==> src/rtl/mult_div_unit.sv <==
// mult_div_unit: iterative multiply/divide unit, one shift-add or restoring shift-subtract step per CALC cycle.
// Signed MULT/DIV support is compiled in only when MULT_DIV_SIGNED_EN is defined.
module mult_div_unit #(
    parameter int DATA_WIDTH = 32
) (
    input  logic                  clk,
    input  logic                  rst,
    input  logic                  start,
    input  logic [1:0]            op,
    input  logic [DATA_WIDTH-1:0] src_a,
    input  logic [DATA_WIDTH-1:0] src_b,
    output logic                  busy,
    output logic                  done,
    output logic [DATA_WIDTH-1:0] hi,
    output logic [DATA_WIDTH-1:0] lo
);
    localparam int W = DATA_WIDTH;
    localparam int CW = $clog2(W);

    typedef enum logic [1:0] {IDLE, CALC, FINISH} state_t;

    state_t          state, state_next;
    logic [CW-1:0]   cnt;
    logic            div_q, sgn_q, sgn_in;
    logic [W-1:0]    a_q, b_q, a_mag, b_mag;
    logic [2*W-1:0]  acc, acc_step;
    logic [W:0]      mul_sum, div_shift;
    logic            div_ge;
    logic [W-1:0]    div_rem, res_hi, res_lo;

    function automatic logic [W-1:0] mag(input logic [W-1:0] x, input logic s);
        mag = (s && x[W-1]) ? -x : x;
    endfunction

`ifdef MULT_DIV_SIGNED_EN
    assign sgn_in = op[0];
`else
    logic unused_op;
    assign sgn_in = 1'b0;
    assign unused_op = op[0];
`endif

    assign busy  = state != IDLE;
    assign a_mag = mag(a_q, sgn_q);
    assign b_mag = mag(b_q, sgn_q);

    // Multiply keeps {partial product, multiplier}; divide keeps {remainder, dividend/quotient}
    assign mul_sum   = {1'b0, acc[2*W-1:W]} + (acc[0] ? {1'b0, a_mag} : '0);
    assign div_shift = {acc[2*W-1:W], acc[W-1]};
    assign div_ge    = div_shift >= {1'b0, b_mag};
    assign div_rem   = div_ge ? div_shift[W-1:0] - b_mag : div_shift[W-1:0];
    assign acc_step  = div_q ? {div_rem, acc[W-2:0], div_ge} : {mul_sum, acc[W-1:1]};

    always_comb begin
        res_hi = acc[2*W-1:W];
        res_lo = acc[W-1:0];
`ifdef MULT_DIV_SIGNED_EN
        if (!div_q && sgn_q && (a_q[W-1] ^ b_q[W-1])) {res_hi, res_lo} = -acc;
        if (div_q && sgn_q && (a_q[W-1] ^ b_q[W-1])) res_lo = -acc[W-1:0];
        if (div_q && sgn_q && a_q[W-1]) res_hi = -acc[2*W-1:W];
`endif
        // Divide by zero returns the dividend untouched, regardless of signedness
        if (div_q && b_q == '0) begin
            res_hi = a_q;
            res_lo = '1;
        end
    end

    always_comb begin
        state_next = state;
        case (state)
            IDLE:    state_next = start ? CALC : IDLE;
            CALC:    state_next = (cnt == CW'(W - 1)) ? FINISH : CALC;
            default: state_next = IDLE;
        endcase
    end

    always_ff @(posedge clk or posedge rst) begin
        if (rst) begin
            state <= IDLE;
            cnt   <= '0;
            div_q <= 1'b0;
            sgn_q <= 1'b0;
            a_q   <= '0;
            b_q   <= '0;
            acc   <= '0;
            hi    <= '0;
            lo    <= '0;
            done  <= 1'b0;
        end else begin
            state <= state_next;
            done  <= 1'b0;
            case (state)
                IDLE: if (start) begin
                    cnt   <= '0;
                    div_q <= op[1];
                    sgn_q <= sgn_in;
                    a_q   <= src_a;
                    b_q   <= src_b;
                    acc   <= {{W{1'b0}}, op[1] ? mag(src_a, sgn_in) : mag(src_b, sgn_in)};
                end
                CALC: begin
                    acc <= acc_step;
                    cnt <= cnt + 1'b1;
                end
                default: begin
                    hi   <= res_hi;
                    lo   <= res_lo;
                    done <= 1'b1;
                end
            endcase
        end
    end
endmodule

==> config.mk <==
export PLATFORM = ihp-sg13g2
export DESIGN_NAME = mult_div_unit
export DESIGN_NICKNAME = d
export VERILOG_FILES = /design/src/rtl/mult_div_unit.sv
export SDC_FILE = /design/constraint.sdc
export NUM_CORES = 1
export LEC_CHECK = 0
export BUFFER_PORTS_ARGS = -buffer_cell sg13g2_buf_2
export CAP_MARGIN = 20
export CORE_ASPECT_RATIO = 0.6
export CORE_MARGIN = 20
export CORE_UTILIZATION = 49
export DETAILED_ROUTE_END_ITERATION = 8
export PLACE_DENSITY = 0.82
export SLEW_MARGIN = 25
export SYNTH_ARGS = -nofsm -noshare
export SYNTH_HDL_FRONTEND = slang
export SYNTH_SLANG_ARGS = --single-unit
==> constraint.sdc <==
create_clock -name clk -period 4.3 [get_ports clk]
set_input_delay 0.86 -clock clk [delete_from_list [all_inputs] [get_ports clk]]
set_output_delay 0.86 -clock clk [all_outputs]
set_load 0.1 [all_outputs]
==> Flow_metrics.wiki, run 1 <==
{| class="wikitable"
! Metric !! Value
|-
| Result of the run || finished clean
|-
| Tap cell count || 0
|-
| Endpoint required time on the critical path || 4.43 ns
|-
| Setup TNS Final || 0 ns
|-
| Filler cells || 2771
|-
| Final hold vios || 0
|-
| Die width || 333 um
|-
| Gate count after technology mapping || 1772
|-
| Critical R2R Capture || acc[62]$_DFFE_PP0P_
|-
| Share of the clock period used by the worst path after layout || 0.851
|-
| Number of max-cap violations || 0
|-
| Final Max Slew Viols || 0
|-
| Overall routing resource usage || 0.101
|-
| CTS H-tree depth || 2
|-
| Unique masters post-synth || 36
|-
| Most frequently used flop master after synthesis || sg13g2_dfrbpq_1
|-
| Metal3 wire length || 28.0 mm
|-
| Via count of the routed design || 12655
|-
| Synth Register Bits || 201
|-
| Mean instance size in the synthesized netlist || 14.3 um2
|-
| Num rows || 45
|-
| First-pass iteration count of the detailed router || 5
|-
| Worst Hold Path EP || lo[26]$_DFFE_PP0N_
|-
| Detail Route Metal4 WL || 2.25 mm
|-
| Worst reg-to-reg setup slack || 0.64 ns
|-
| Bufs on Longest Clock Path || 3
|-
| Wire length after detailed routing || 57.5 mm
|-
| CTS tree || built
|-
| Residual DRC || 0
|-
| Vertical die dimension || 216 um
|-
| Final HPWL DP || 46.1 mm
|-
| Unrepaired setup endpoints after global routing || false
|-
| Main area contributors after synthesis || sg13g2_dfrbpq_1 39%, sg13g2_o21ai_1 8.1%, sg13g2_mux2_1 7.6%
|-
| Post-route antenna net violation count || 0
|-
| Worst Hold Launch || lo[26]$_DFFE_PP0N_
|-
| # IOs || 135
|-
| Area of the mapped netlist || 25300 um2
|-
| CTS-repair resized insts || 0
|-
| Sort of element at the end of the critical path || register
|-
| Arrival time worst endpoint || 3.79 ns
|-
| Worst slew margin relative to its limit || 0.782
|-
| Max Fanout on Critical Path || 7
|-
| Initial DRC count || 755
|-
| Final Util || 0.548
|-
| Worst Skew || 0.00767 ns
|-
| Hold crit path type || register to register
|-
| Global-route wire length before repair || 87.8 mm
|-
| Power per unit of standard cell area || ~370 nW/um2
|-
| Count of input and output buffers || roughly 130
|-
| Hold-critical path depth || 2
|-
| Top-area cell type share of the netlist area || 0.389
|-
| Most common library cell in the layout ignoring fill and taps || sg13g2_o21ai_1
|-
| Congestion Overflow GR || 0
|-
| Startpoint Class || register
|-
| Largest net degree at the start of global routing || 9
|-
| Clock input transition at the sequential cells of the worst setup and hold paths || 0.03 ns
|-
| Worst Max-Slew Pin Slew || 0.546 ns
|-
| Cell type with the highest aggregate area in the netlist || sg13g2_dfrbpq_1
|-
| Area growth from synthesis to layout || 7.95%
|-
| Post-CTS Hold Buffers || 0
|-
| Proportion of layout cells with a drive suffix above 1 || 0.0935
|-
| Cell chosen for the clock root || sg13g2_buf_16
|-
| TritonCTS Buffers || 31
|-
| Final setup vio count || 0
|-
| Clock sink count || around 200
|-
| Length of routed wiring on Metal2 || 27.1 mm
|-
| Time the worst path needs with I/O delays and setup || 3.66 ns
|-
| Post-CTS Repair Setup Buffers || 0
|-
| Crit Path Class || register to register
|-
| Per-cell via count in the routed design || roughly 6.6
|-
| Net count after synthesis || around 1800
|-
| Die footprint || just over 70000 um2
|-
| Share of synthesized area occupied by flip-flops and latches || 0.389
|-
| DR WL/cell || 30.2 um
|-
| Leak pwr || approximately 1600 nW
|-
| Reg2reg start || acc[0]$_DFFE_PP0P_
|-
| Final non-filler cell area || approximately 27000 um2
|-
| Highest-count cells in the layout ignoring fill and taps || 225 x sg13g2_o21ai_1, 210 x sg13g2_nand2_1, 201 x sg13g2_dfrbpq_1
|-
| Max frequency || about 0.27 GHz
|-
| Number of global-route vias before repair || 12791
|-
| Core Region || 49800 um2
|-
| Area after DPL || between 20000 and 30000 um2
|-
| Number of antenna violations at the first check in global routing || 0
|-
| Max-fanout violation count || 0
|-
| Worst ir drop on vdd || 7.71 mV
|-
| Ant. Diodes || 0
|-
| Total number of yosys warnings || 1
|-
| Initial core utilization || 0.508
|-
| Worst reg-to-reg path cell count || 17
|-
| Global placement routability congestion || 0.529
|-
| Clock latency at the later pin of the worst-skew pair || 0.25 ns
|-
| # nets final || 1971
|}
[area by class of cell]
| cell class | instances | area, um2 | area share |
|---|---|---|---|
| multi-input combinational | 1261 | 12900 | 0.472 |
| clock inverter | 1 | 5.44 | 0.000199 |
| inverter | 104 | 575 | 0.0211 |
| clock buffer | 34 | 1540 | 0.0565 |
| timing repair buffer | 303 | 2440 | 0.0894 |
| sequential | 201 | 9850 | 0.361 |
[power breakdown]
| part | internal (W) | total [W] | switching (W) |
|---|---|---|---|
| logic | 0.00176 | 0.00432 | 0.00255 |
| clock network | 0.00115 | 0.00175 | 0.000596 |
| registers | 0.00338 | 0.00398 | 0.000603 |
[cells in the mapped netlist (3+ instances only)]
| library cell | count |
|---|---|
| sg13g2_xor2_1 | 25 |
| sg13g2_buf_2 | 21 |
| sg13g2_buf_4 | 24 |
| sg13g2_nand4_1 | 18 |
| sg13g2_nor4_1 | 15 |
| sg13g2_or4_1 | 3 |
| sg13g2_a21oi_1 | 187 |
| sg13g2_inv_1 | 102 |
| sg13g2_or3_1 | 9 |
| sg13g2_a21o_1 | 26 |
| sg13g2_a22oi_1 | 34 |
| sg13g2_nand2_1 | 210 |
| sg13g2_and3_1 | 4 |
| sg13g2_o21ai_1 | 225 |
| sg13g2_buf_1 | 147 |
| sg13g2_nor2b_1 | 31 |
| sg13g2_mux2_1 | 106 |
| sg13g2_dfrbpq_1 | 201 |
| sg13g2_nor2_1 | 126 |
| sg13g2_xnor2_1 | 80 |
| sg13g2_and2_1 | 20 |
| sg13g2_a221oi_1 | 28 |
| sg13g2_nor3_1 | 15 |
| sg13g2_nand3_1 | 39 |
| sg13g2_or2_1 | 19 |
| sg13g2_nor3_2 | 3 |
| sg13g2_nand2b_1 | 21 |
| sg13g2_nand3b_1 | 11 |
| sg13g2_buf_8 | 12 |
[worst max-delay path, stage by stage, from the launching register on]
cell,delay (ns)
sg13g2_dfrbpq_1,0.26
sg13g2_buf_1,0.19
sg13g2_buf_1,0.21
sg13g2_nand2_1,0.09
sg13g2_xnor2_1,0.19
sg13g2_nand4_1,0.17
sg13g2_nor2_1,0.08
sg13g2_o21ai_1,0.16
sg13g2_a221oi_1,0.39
sg13g2_or2_1,0.23
sg13g2_a221oi_1,0.19
sg13g2_a221oi_1,0.42
sg13g2_a21oi_1,0.25
sg13g2_nand4_1,0.10
sg13g2_nand3_1,0.17
sg13g2_and2_1,0.12
sg13g2_nor4_1,0.18
sg13g2_a21o_1,0.11
[stage by stage]
step	hold slack, ns	setup slack (ns)	power (W)	std cells
detailed placement	0.283	0.800	0.00816	1869
global route	0.303	0.448	0.0106	1904
global placement	0.283	1.02	0.00797	1869
finish	0.289	0.642	0.0100	1904
floorplan	0.191	1.50	0.00750	1772
CTS	0.292	0.783	0.00993	1904
[logic make-up after synthesis]
logic type,synth area share
AOI/OAI and AO/OA,0.191
muxes,0.0760
buffers and inverters,0.101
and+or+nand+nor,0.182
xor gates and xnor gates,0.0602
DFF,0.389
[flip-flops by register name, indices dropped and copies added, names as in the netlist]
signal and count:
div_q 1, cnt 5, acc 64, lo 32, done 1, state 2, a_q 32, hi 32
b_q 32
[layer usage]
metal / vias to the layer above / track usage / share of wire
Metal2: 5813 / 0.224 / 0.47
Metal3: 467 / 0.181 / 0.49
Metal1: 6368 / - / -
Metal5: - / 0 / 0.0011
Metal4: 7 / 0.000936 / 0.039
[worst max path at each step]
stage,startpoint,to,slack (ns)
after floorplan,rst,a_q[0]$_DFFE_PP0P_,1.50
after global placement,acc[0]$_DFFE_PP0P_,acc[62]$_DFFE_PP0P_,1.02
after detailed placement,acc[0]$_DFFE_PP0P_,acc[62]$_DFFE_PP0P_,0.80
after CTS,acc[0]$_DFFE_PP0P_,acc[62]$_DFFE_PP0P_,0.78
after global routing,acc[0]$_DFFE_PP0P_,acc[62]$_DFFE_PP0P_,0.45
final,acc[0]$_DFFE_PP0P_,acc[62]$_DFFE_PP0P_,0.64
Power figures use the tool's default switching activity.
==> run 2, diff against run 1 <==
--- a/config.mk
+++ b/config.mk
@@ -10,6 +10,7 @@
 export CORE_ASPECT_RATIO = 0.6
 export CORE_MARGIN = 20
 export CORE_UTILIZATION = 49
+export CTS_BUF_LIST = sg13g2_buf_2 sg13g2_buf_4 sg13g2_buf_8
 export DETAILED_ROUTE_END_ITERATION = 8
 export PLACE_DENSITY = 0.82
 export SLEW_MARGIN = 25
==> Flow_metrics.wiki, run 2 (synthesis gave the netlist of run 1 again) <==
{| class="wikitable"
! Metric !! Value
|-
| Final Max Slew Viols || 0
|-
| Hold crit path type || register to register
|-
| DR WL/cell || slightly above 30 um
|-
| Cell chosen for the clock root || sg13g2_buf_8
|-
| Die footprint || 72000 um2
|-
| Hold-critical path depth || 2
|-
| Sort of element at the end of the critical path || register
|-
| CTS-repair resized insts || 0
|-
| Endpoint required time on the critical path || around 4.5 ns
|-
| Residual DRC || 0
|-
| Wire length after detailed routing || 57.5 mm
|-
| TritonCTS Buffers || 31
|-
| Worst Skew || about 0.02 ns
|-
| Highest-count cells in the layout ignoring fill and taps || 225 x sg13g2_o21ai_1, 210 x sg13g2_nand2_1, 201 x sg13g2_dfrbpq_1
|-
| Global placement routability congestion || between 0.5 and 0.6
|-
| Clock sink count || between 200 and 250
|-
| Number of flip-flops in the largest register || 64
|-
| Number of antenna violations at the first check in global routing || 0
|-
| Arrival time worst endpoint || 3.80 ns
|-
| # nets final || about 2000
|-
| Power per unit of standard cell area || 352 nW/um2
|-
| Num rows || 45
|-
| Final HPWL DP || 46.1 mm
|-
| First-pass iteration count of the detailed router || 4
|-
| Per-cell via count in the routed design || between 6 and 7
|-
| Share of the clock period used by the worst path after layout || 0.847
|-
| Worst ir drop on vdd || 8.91 mV
|-
| Area growth from synthesis to layout || 5.01%
|-
| Initial core utilization || 0.508
|-
| Startpoint Class || register
|-
| Number of global-route vias before repair || 12801
|-
| Vertical die dimension || 216 um
|-
| Post-route antenna net violation count || 0
|-
| Worst slew margin relative to its limit || 0.787
|-
| Initial DRC count || 726
|-
| Congestion Overflow GR || 0
|-
| Via count of the routed design || 12701
|-
| Leak pwr || ~1600 nW
|-
| Count of input and output buffers || 133
|-
| Worst Max-Slew Pin Slew || ~0.53 ns
|-
| Max Fanout on Critical Path || 7
|-
| Worst slack on hold paths || around 0.29 ns
|-
| Tap cell count || 0
|-
| # IOs || roughly 140
|-
| Setup TNS Final || 0 ns
|-
| Bufs on Longest Clock Path || 3
|-
| Proportion of layout cells with a drive suffix above 1 || 0.0935
|-
| Overall routing resource usage || 0.100
|-
| Crit Path Class || register to register
|-
| Most common library cell in the layout ignoring fill and taps || sg13g2_o21ai_1
|-
| Max-fanout violation count || 0
|-
| Result of the run || finished clean
|-
| Ant. Diodes || 0
|-
| Final setup vio count || 0
|-
| Clock latency at the later pin of the worst-skew pair || 0.29 ns
|-
| Number of max-cap violations || 0
|-
| Core Region || roughly 50000 um2
|-
| Die width || 333 um
|-
| Time the worst path needs with I/O delays and setup || 3.64 ns
|-
| Clock input transition at the sequential cells of the worst setup and hold paths || around 0.03 ns
|-
| CTS H-tree depth || 2
|-
| Largest register by flop count || acc
|-
| Post-CTS Repair Setup Buffers || 0
|-
| Largest net degree at the start of global routing || 9
|-
| CTS tree || built
|-
| Worst reg-to-reg path cell count || 17
|-
| Global-route wire length before repair || 87.6 mm
|-
| Unrepaired setup endpoints after global routing || false
|-
| Max frequency || 0.274 GHz
|-
| Final hold vios || 0
|-
| Post-CTS Hold Buffers || 0
|}
-- run 2: changes by cell type in the layout (fill, tap and decap cells not counted), sizes merged --
cell	before	now
buf	337	336
inv	105	106
-- run 2: worst paths after layout --
path,start,end,slack [ns]
min,lo[26]$_DFFE_PP0N_,lo[26]$_DFFE_PP0N_,0.29
max in group asynchronous,rst,acc[51]$_DFFE_PP0P_,2.39
max reg2reg,acc[0]$_DFFE_PP0P_,acc[62]$_DFFE_PP0P_,0.66
min reg2reg,lo[26]$_DFFE_PP0N_,lo[26]$_DFFE_PP0N_,0.29
min in group asynchronous,rst,done$_DFF_PP0_,0.82
max,acc[0]$_DFFE_PP0P_,acc[62]$_DFFE_PP0P_,0.66
-- run 2: report_power, final --
group          internal [W]  switching, W
Sequential          0.00337      0.000602
Combinational       0.00176       0.00254
Clock              0.000571      0.000510
Total               0.00570       0.00365
-- run 2: metrics by stage --
stage           util  cell area (um2)  setup slack [ns]  instances  power (W)
6_report       0.533            26600             0.656       1904    0.00936
2_1_floorplan      -            25300              1.50       1772    0.00750
3_5_place_dp   0.517            25800             0.800       1869    0.00816
3_3_place_gp   0.517            25800              1.02       1869    0.00797
4_1_cts        0.533            26600             0.777       1904    0.00925
5_1_grt        0.533            26600             0.444       1904    0.00989
-- run 2: worst max-delay path, stage by stage, from the launching register on --
cell and delay [ns]:
sg13g2_dfrbpq_1 0.26, sg13g2_buf_1 0.19, sg13g2_buf_1 0.21, sg13g2_nand2_1 0.09, sg13g2_xnor2_1 0.19, sg13g2_nand4_1 0.17, sg13g2_nor2_1 0.08, sg13g2_o21ai_1 0.15
sg13g2_a221oi_1 0.40, sg13g2_or2_1 0.23, sg13g2_a221oi_1 0.19, sg13g2_a221oi_1 0.42, sg13g2_a21oi_1 0.25, sg13g2_nand4_1 0.10, sg13g2_nand3_1 0.17, sg13g2_and2_1 0.12
sg13g2_nor4_1 0.18, sg13g2_a21o_1 0.11
-- run 2: routing by layer --
| metal | GRT usage | vias up | wire length (um) |
|---|---|---|---|
| Metal3 | 0.182 | 434 | 28000 |
| Metal5 | 0 | - | 208 |
| Metal1 | - | 6373 | - |
| Metal4 | 0.000936 | 23 | 2050 |
| Metal2 | 0.222 | 5871 | 27200 |
-- run 2: final cells by class --
type,instances,area (um2)
Clock buffer,33,778
Clock inverter,2,23.6
Fill cell,2832,23200
Inverter,104,575
Multi-Input combinational cell,1261,12900
Sequential cell,201,9850
Timing Repair Buffer,303,2440
==> run 3, diff against run 2 <==
--- a/config.mk
+++ b/config.mk
@@ -12,7 +12,7 @@
 export CORE_UTILIZATION = 49
 export CTS_BUF_LIST = sg13g2_buf_2 sg13g2_buf_4 sg13g2_buf_8
 export DETAILED_ROUTE_END_ITERATION = 8
-export PLACE_DENSITY = 0.82
+export PLACE_DENSITY = 0.8
 export SLEW_MARGIN = 25
 export SYNTH_ARGS = -nofsm -noshare
 export SYNTH_HDL_FRONTEND = slang
==> constraint.sdc (replaced) <==
create_clock -name clk -period 3.6 [get_ports clk]
set_input_delay 0.72 -clock clk [delete_from_list [all_inputs] [get_ports clk]]
set_output_delay 0.72 -clock clk [all_outputs]
set_load 0.1 [all_outputs]
==> Flow_metrics.wiki, run 3 (synthesis gave the netlist of run 1 again) <==
{| class="wikitable"
! Metric !! Value
|-
| Result of the run || finished clean
|-
| Residual DRC || 0
|-
| Largest stage delay on the critical path || ~0.4 ns
|-
| # IOs || 135
|-
| Hold-critical path depth || 2
|-
| Switching Fraction || 0.391
|-
| Final hold vios || 0
|-
| Power per unit of standard cell area || between 400 and 500 nW/um2
|-
| Clock latency at the later pin of the worst-skew pair || between 0.2 and 0.3 ns
|-
| Final Util || 0.535
|-
| Global placement routability congestion || between 0.5 and 0.6
|-
| Crit-path slowest cell || sg13g2_a221oi_1
|-
| CTS-repair resized insts || 0
|-
| Worst slew margin relative to its limit || 0.815
|-
| Congestion Overflow GR || 0
|-
| Time the worst path needs with I/O delays and setup || 3.28 ns
|-
| Register cell area after layout || just under 10000 um2
|-
| Critical R2R Capture || acc[62]$_DFFE_PP0P_
|-
| Num rows || 45
|-
| Hold crit path type || register to register
|-
| Final non-filler cell area || between 20000 and 30000 um2
|-
| Number of antenna violations at the first check in global routing || 0
|-
| Proportion of layout cells with a drive suffix above 1 || 0.0946
|-
| Bufs on Longest Clock Path || 3
|-
| Overall routing resource usage || 0.102
|-
| Most numerous cell on the critical path || sg13g2_a221oi_1
|-
| Largest register by flop count || acc
|-
| Crit Path Class || register to register
|-
| CTS tree || built
|-
| Per-cell via count in the routed design || 6.72
|-
| Via count of the routed design || about 13000
|-
| Global-route wire length before repair || 88.8 mm
|-
| Worst reg-to-reg setup slack || around 0.32 ns
|-
| Wire length after detailed routing || 58.7 mm
|-
| Die footprint || 72000 um2
|-
| Arrival time worst endpoint || 3.45 ns
|-
| Count of input and output buffers || 133
|-
| Area used by multi-input combinational logic || 12900 um2
|-
| Clock sink count || between 200 and 250
|-
| Worst Max-Slew Pin Slew || ~0.47 ns
|-
| Setup TNS Final || 0 ns
|-
| CTS H-tree depth || 2
|-
| Sort of element at the end of the critical path || register
|-
| Largest net degree at the start of global routing || 9
|-
| Highest-count cells in the layout ignoring fill and taps || 225 x sg13g2_o21ai_1, 210 x sg13g2_nand2_1, 201 x sg13g2_dfrbpq_1
|-
| Final Max Slew Viols || 0
|-
| Worst ir drop on vdd || 13.6 mV
|-
| TritonCTS Buffers || 31
|-
| # nets final || 1981
|-
| DR WL/cell || just over 30 um
|-
| Number of global-route vias before repair || between 10000 and 15000
|-
| Max Fanout on Critical Path || 8
|-
| Worst slack on hold paths || 0.290 ns
|-
| Tap cell count || 0
|-
| Sequential Power Share || 0.422
|-
| Cell chosen for the clock root || sg13g2_buf_8
|-
| Reg2reg start || acc[0]$_DFFE_PP0P_
|-
| Startpoint Class || register
|-
| Number of flip-flops in the largest register || 64
|-
| Worst Hold Path EP || lo[19]$_DFFE_PP0N_
|-
| Logic pwr share || 0.463
|-
| Ant. Diodes || 0
|-
| Reported net switching power || ~0.0044 W
|-
| Internal cell power || 0.00684 W
|-
| Area growth from synthesis to layout || 5.37%
|-
| Die width || 333 um
|-
| Final HPWL DP || 47.2 mm
|-
| Max-fanout violation count || 0
|-
| Initial DRC count || 724
|-
| Unrepaired setup endpoints after global routing || false
|-
| Share of power burned in the clock network || 0.115
|-
| Endpoint required time on the critical path || 3.76 ns
|-
| Post-route antenna net violation count || 0
|-
| Vertical die dimension || 216 um
|-
| Worst Hold Launch || lo[19]$_DFFE_PP0N_
|-
| Leak pwr || 1590 nW
|-
| Sequence of cells on the critical path || buf_8 > buf_1 > nand2_1 > xnor2_1 > nand4_1 > nor2_1 > o21ai_1 > a221oi_1 > or2_1 > a221oi_1 > a221oi_1 > buf_2 > a21oi_1 > nand4_1 > nand3_1 > and2_1 > nor4_1 > a21o_1
|-
| First-pass iteration count of the detailed router || 5
|-
| Most common library cell in the layout ignoring fill and taps || sg13g2_o21ai_1
|-
| Core Region || 49800 um2
|-
| Number of max-cap violations || 0
|-
| Worst reg-to-reg path cell count || 18
|-
| Clock input transition at the sequential cells of the worst setup and hold paths || around 0.04 ns
|-
| Final setup vio count || 0
|-
| Max frequency || 0.304 GHz
|-
| Area after DPL || 25800 um2
|-
| Share of the clock period used by the worst path after layout || 0.912
|-
| Filler cells || between 2000 and 3000
|-
| Total power consumption of the routed design || roughly 0.011 W
|-
| Initial core utilization || 0.508
|-
| Worst Skew || 0.0175 ns
|}
==> run 3: changes by cell type in the layout (fill, tap and decap cells not counted) <==
cell	previous run	this run
sg13g2_buf_1	169	176
sg13g2_buf_8	33	34
sg13g2_buf_2	134	136
==> run 3: power groups by stage <==
stage	sequential, W	clock [W]	combinational (W)
after floorplan	0.00434	0	0.00462
after global placement	0.00472	0	0.00482
after detailed placement	0.00476	0	0.00503
after CTS	0.00473	0.00130	0.00506
after global routing	0.00482	0.00139	0.00565
final	0.00474	0.00130	0.00520
==> run 3: worst max-delay path by stage <==
stage	startpoint	endpoint	slack (ns)	depth (start not counted)
after floorplan	rst	a_q[0]$_DFFE_PP0P_	0.94	1
after global placement	acc[0]$_DFFE_PP0P_	acc[63]$_DFFE_PP0P_	0.42	17
after detailed placement	acc[0]$_DFFE_PP0P_	acc[62]$_DFFE_PP0P_	0.27	17
after CTS	acc[0]$_DFFE_PP0P_	acc[62]$_DFFE_PP0P_	0.24	17
after global routing	acc[0]$_DFFE_PP0P_	acc[62]$_DFFE_PP0P_	0.11	18
final	acc[0]$_DFFE_PP0P_	acc[62]$_DFFE_PP0P_	0.32	18
==> run 3: metrics by stage <==
| stage | worst slack [ns] | cells |
|---|---|---|
| after global placement | 0.416 | 1877 |
| after detailed placement | 0.272 | 1877 |
| after global routing | 0.106 | 1914 |
| after floorplan | 0.942 | 1772 |
| after CTS | 0.239 | 1912 |
| final | 0.315 | 1914 |
==> run 3: critical path, delay by kind of cell, from the launching register on <==
kind	cells	cell delay, ns
compound gates	6	1.16
simple gates	8	1.09
buf+inv	3	0.44
flops	1	0.32
xor+xnor	1	0.16
==> run 3: final cells by class <==
cell class / count / share of cell area
Multi-Input combinational cell: 1261 / 0.484
Sequential cell: 201 / 0.369
Timing Repair Buffer: 313 / 0.0951
Clock buffer: 33 / 0.0292
Inverter: 104 / 0.0216
Clock inverter: 2 / 0.000885
==> run 3: routing by layer <==
layer | track usage | routed length [um] | part of all wire
Metal5 | 0 | 77 | 0.0013
Metal4 | 0.00111 | 2360 | 0.040
Metal3 | 0.185 | 28900 | 0.49
Metal2 | 0.226 | 27300 | 0.47
==> run 3: timing repair <==
action | in CTS | in global routing
hold buffers | 0 | 0
endpoints found under the setup margin | 0 | 1
setup buffers | 0 | 2
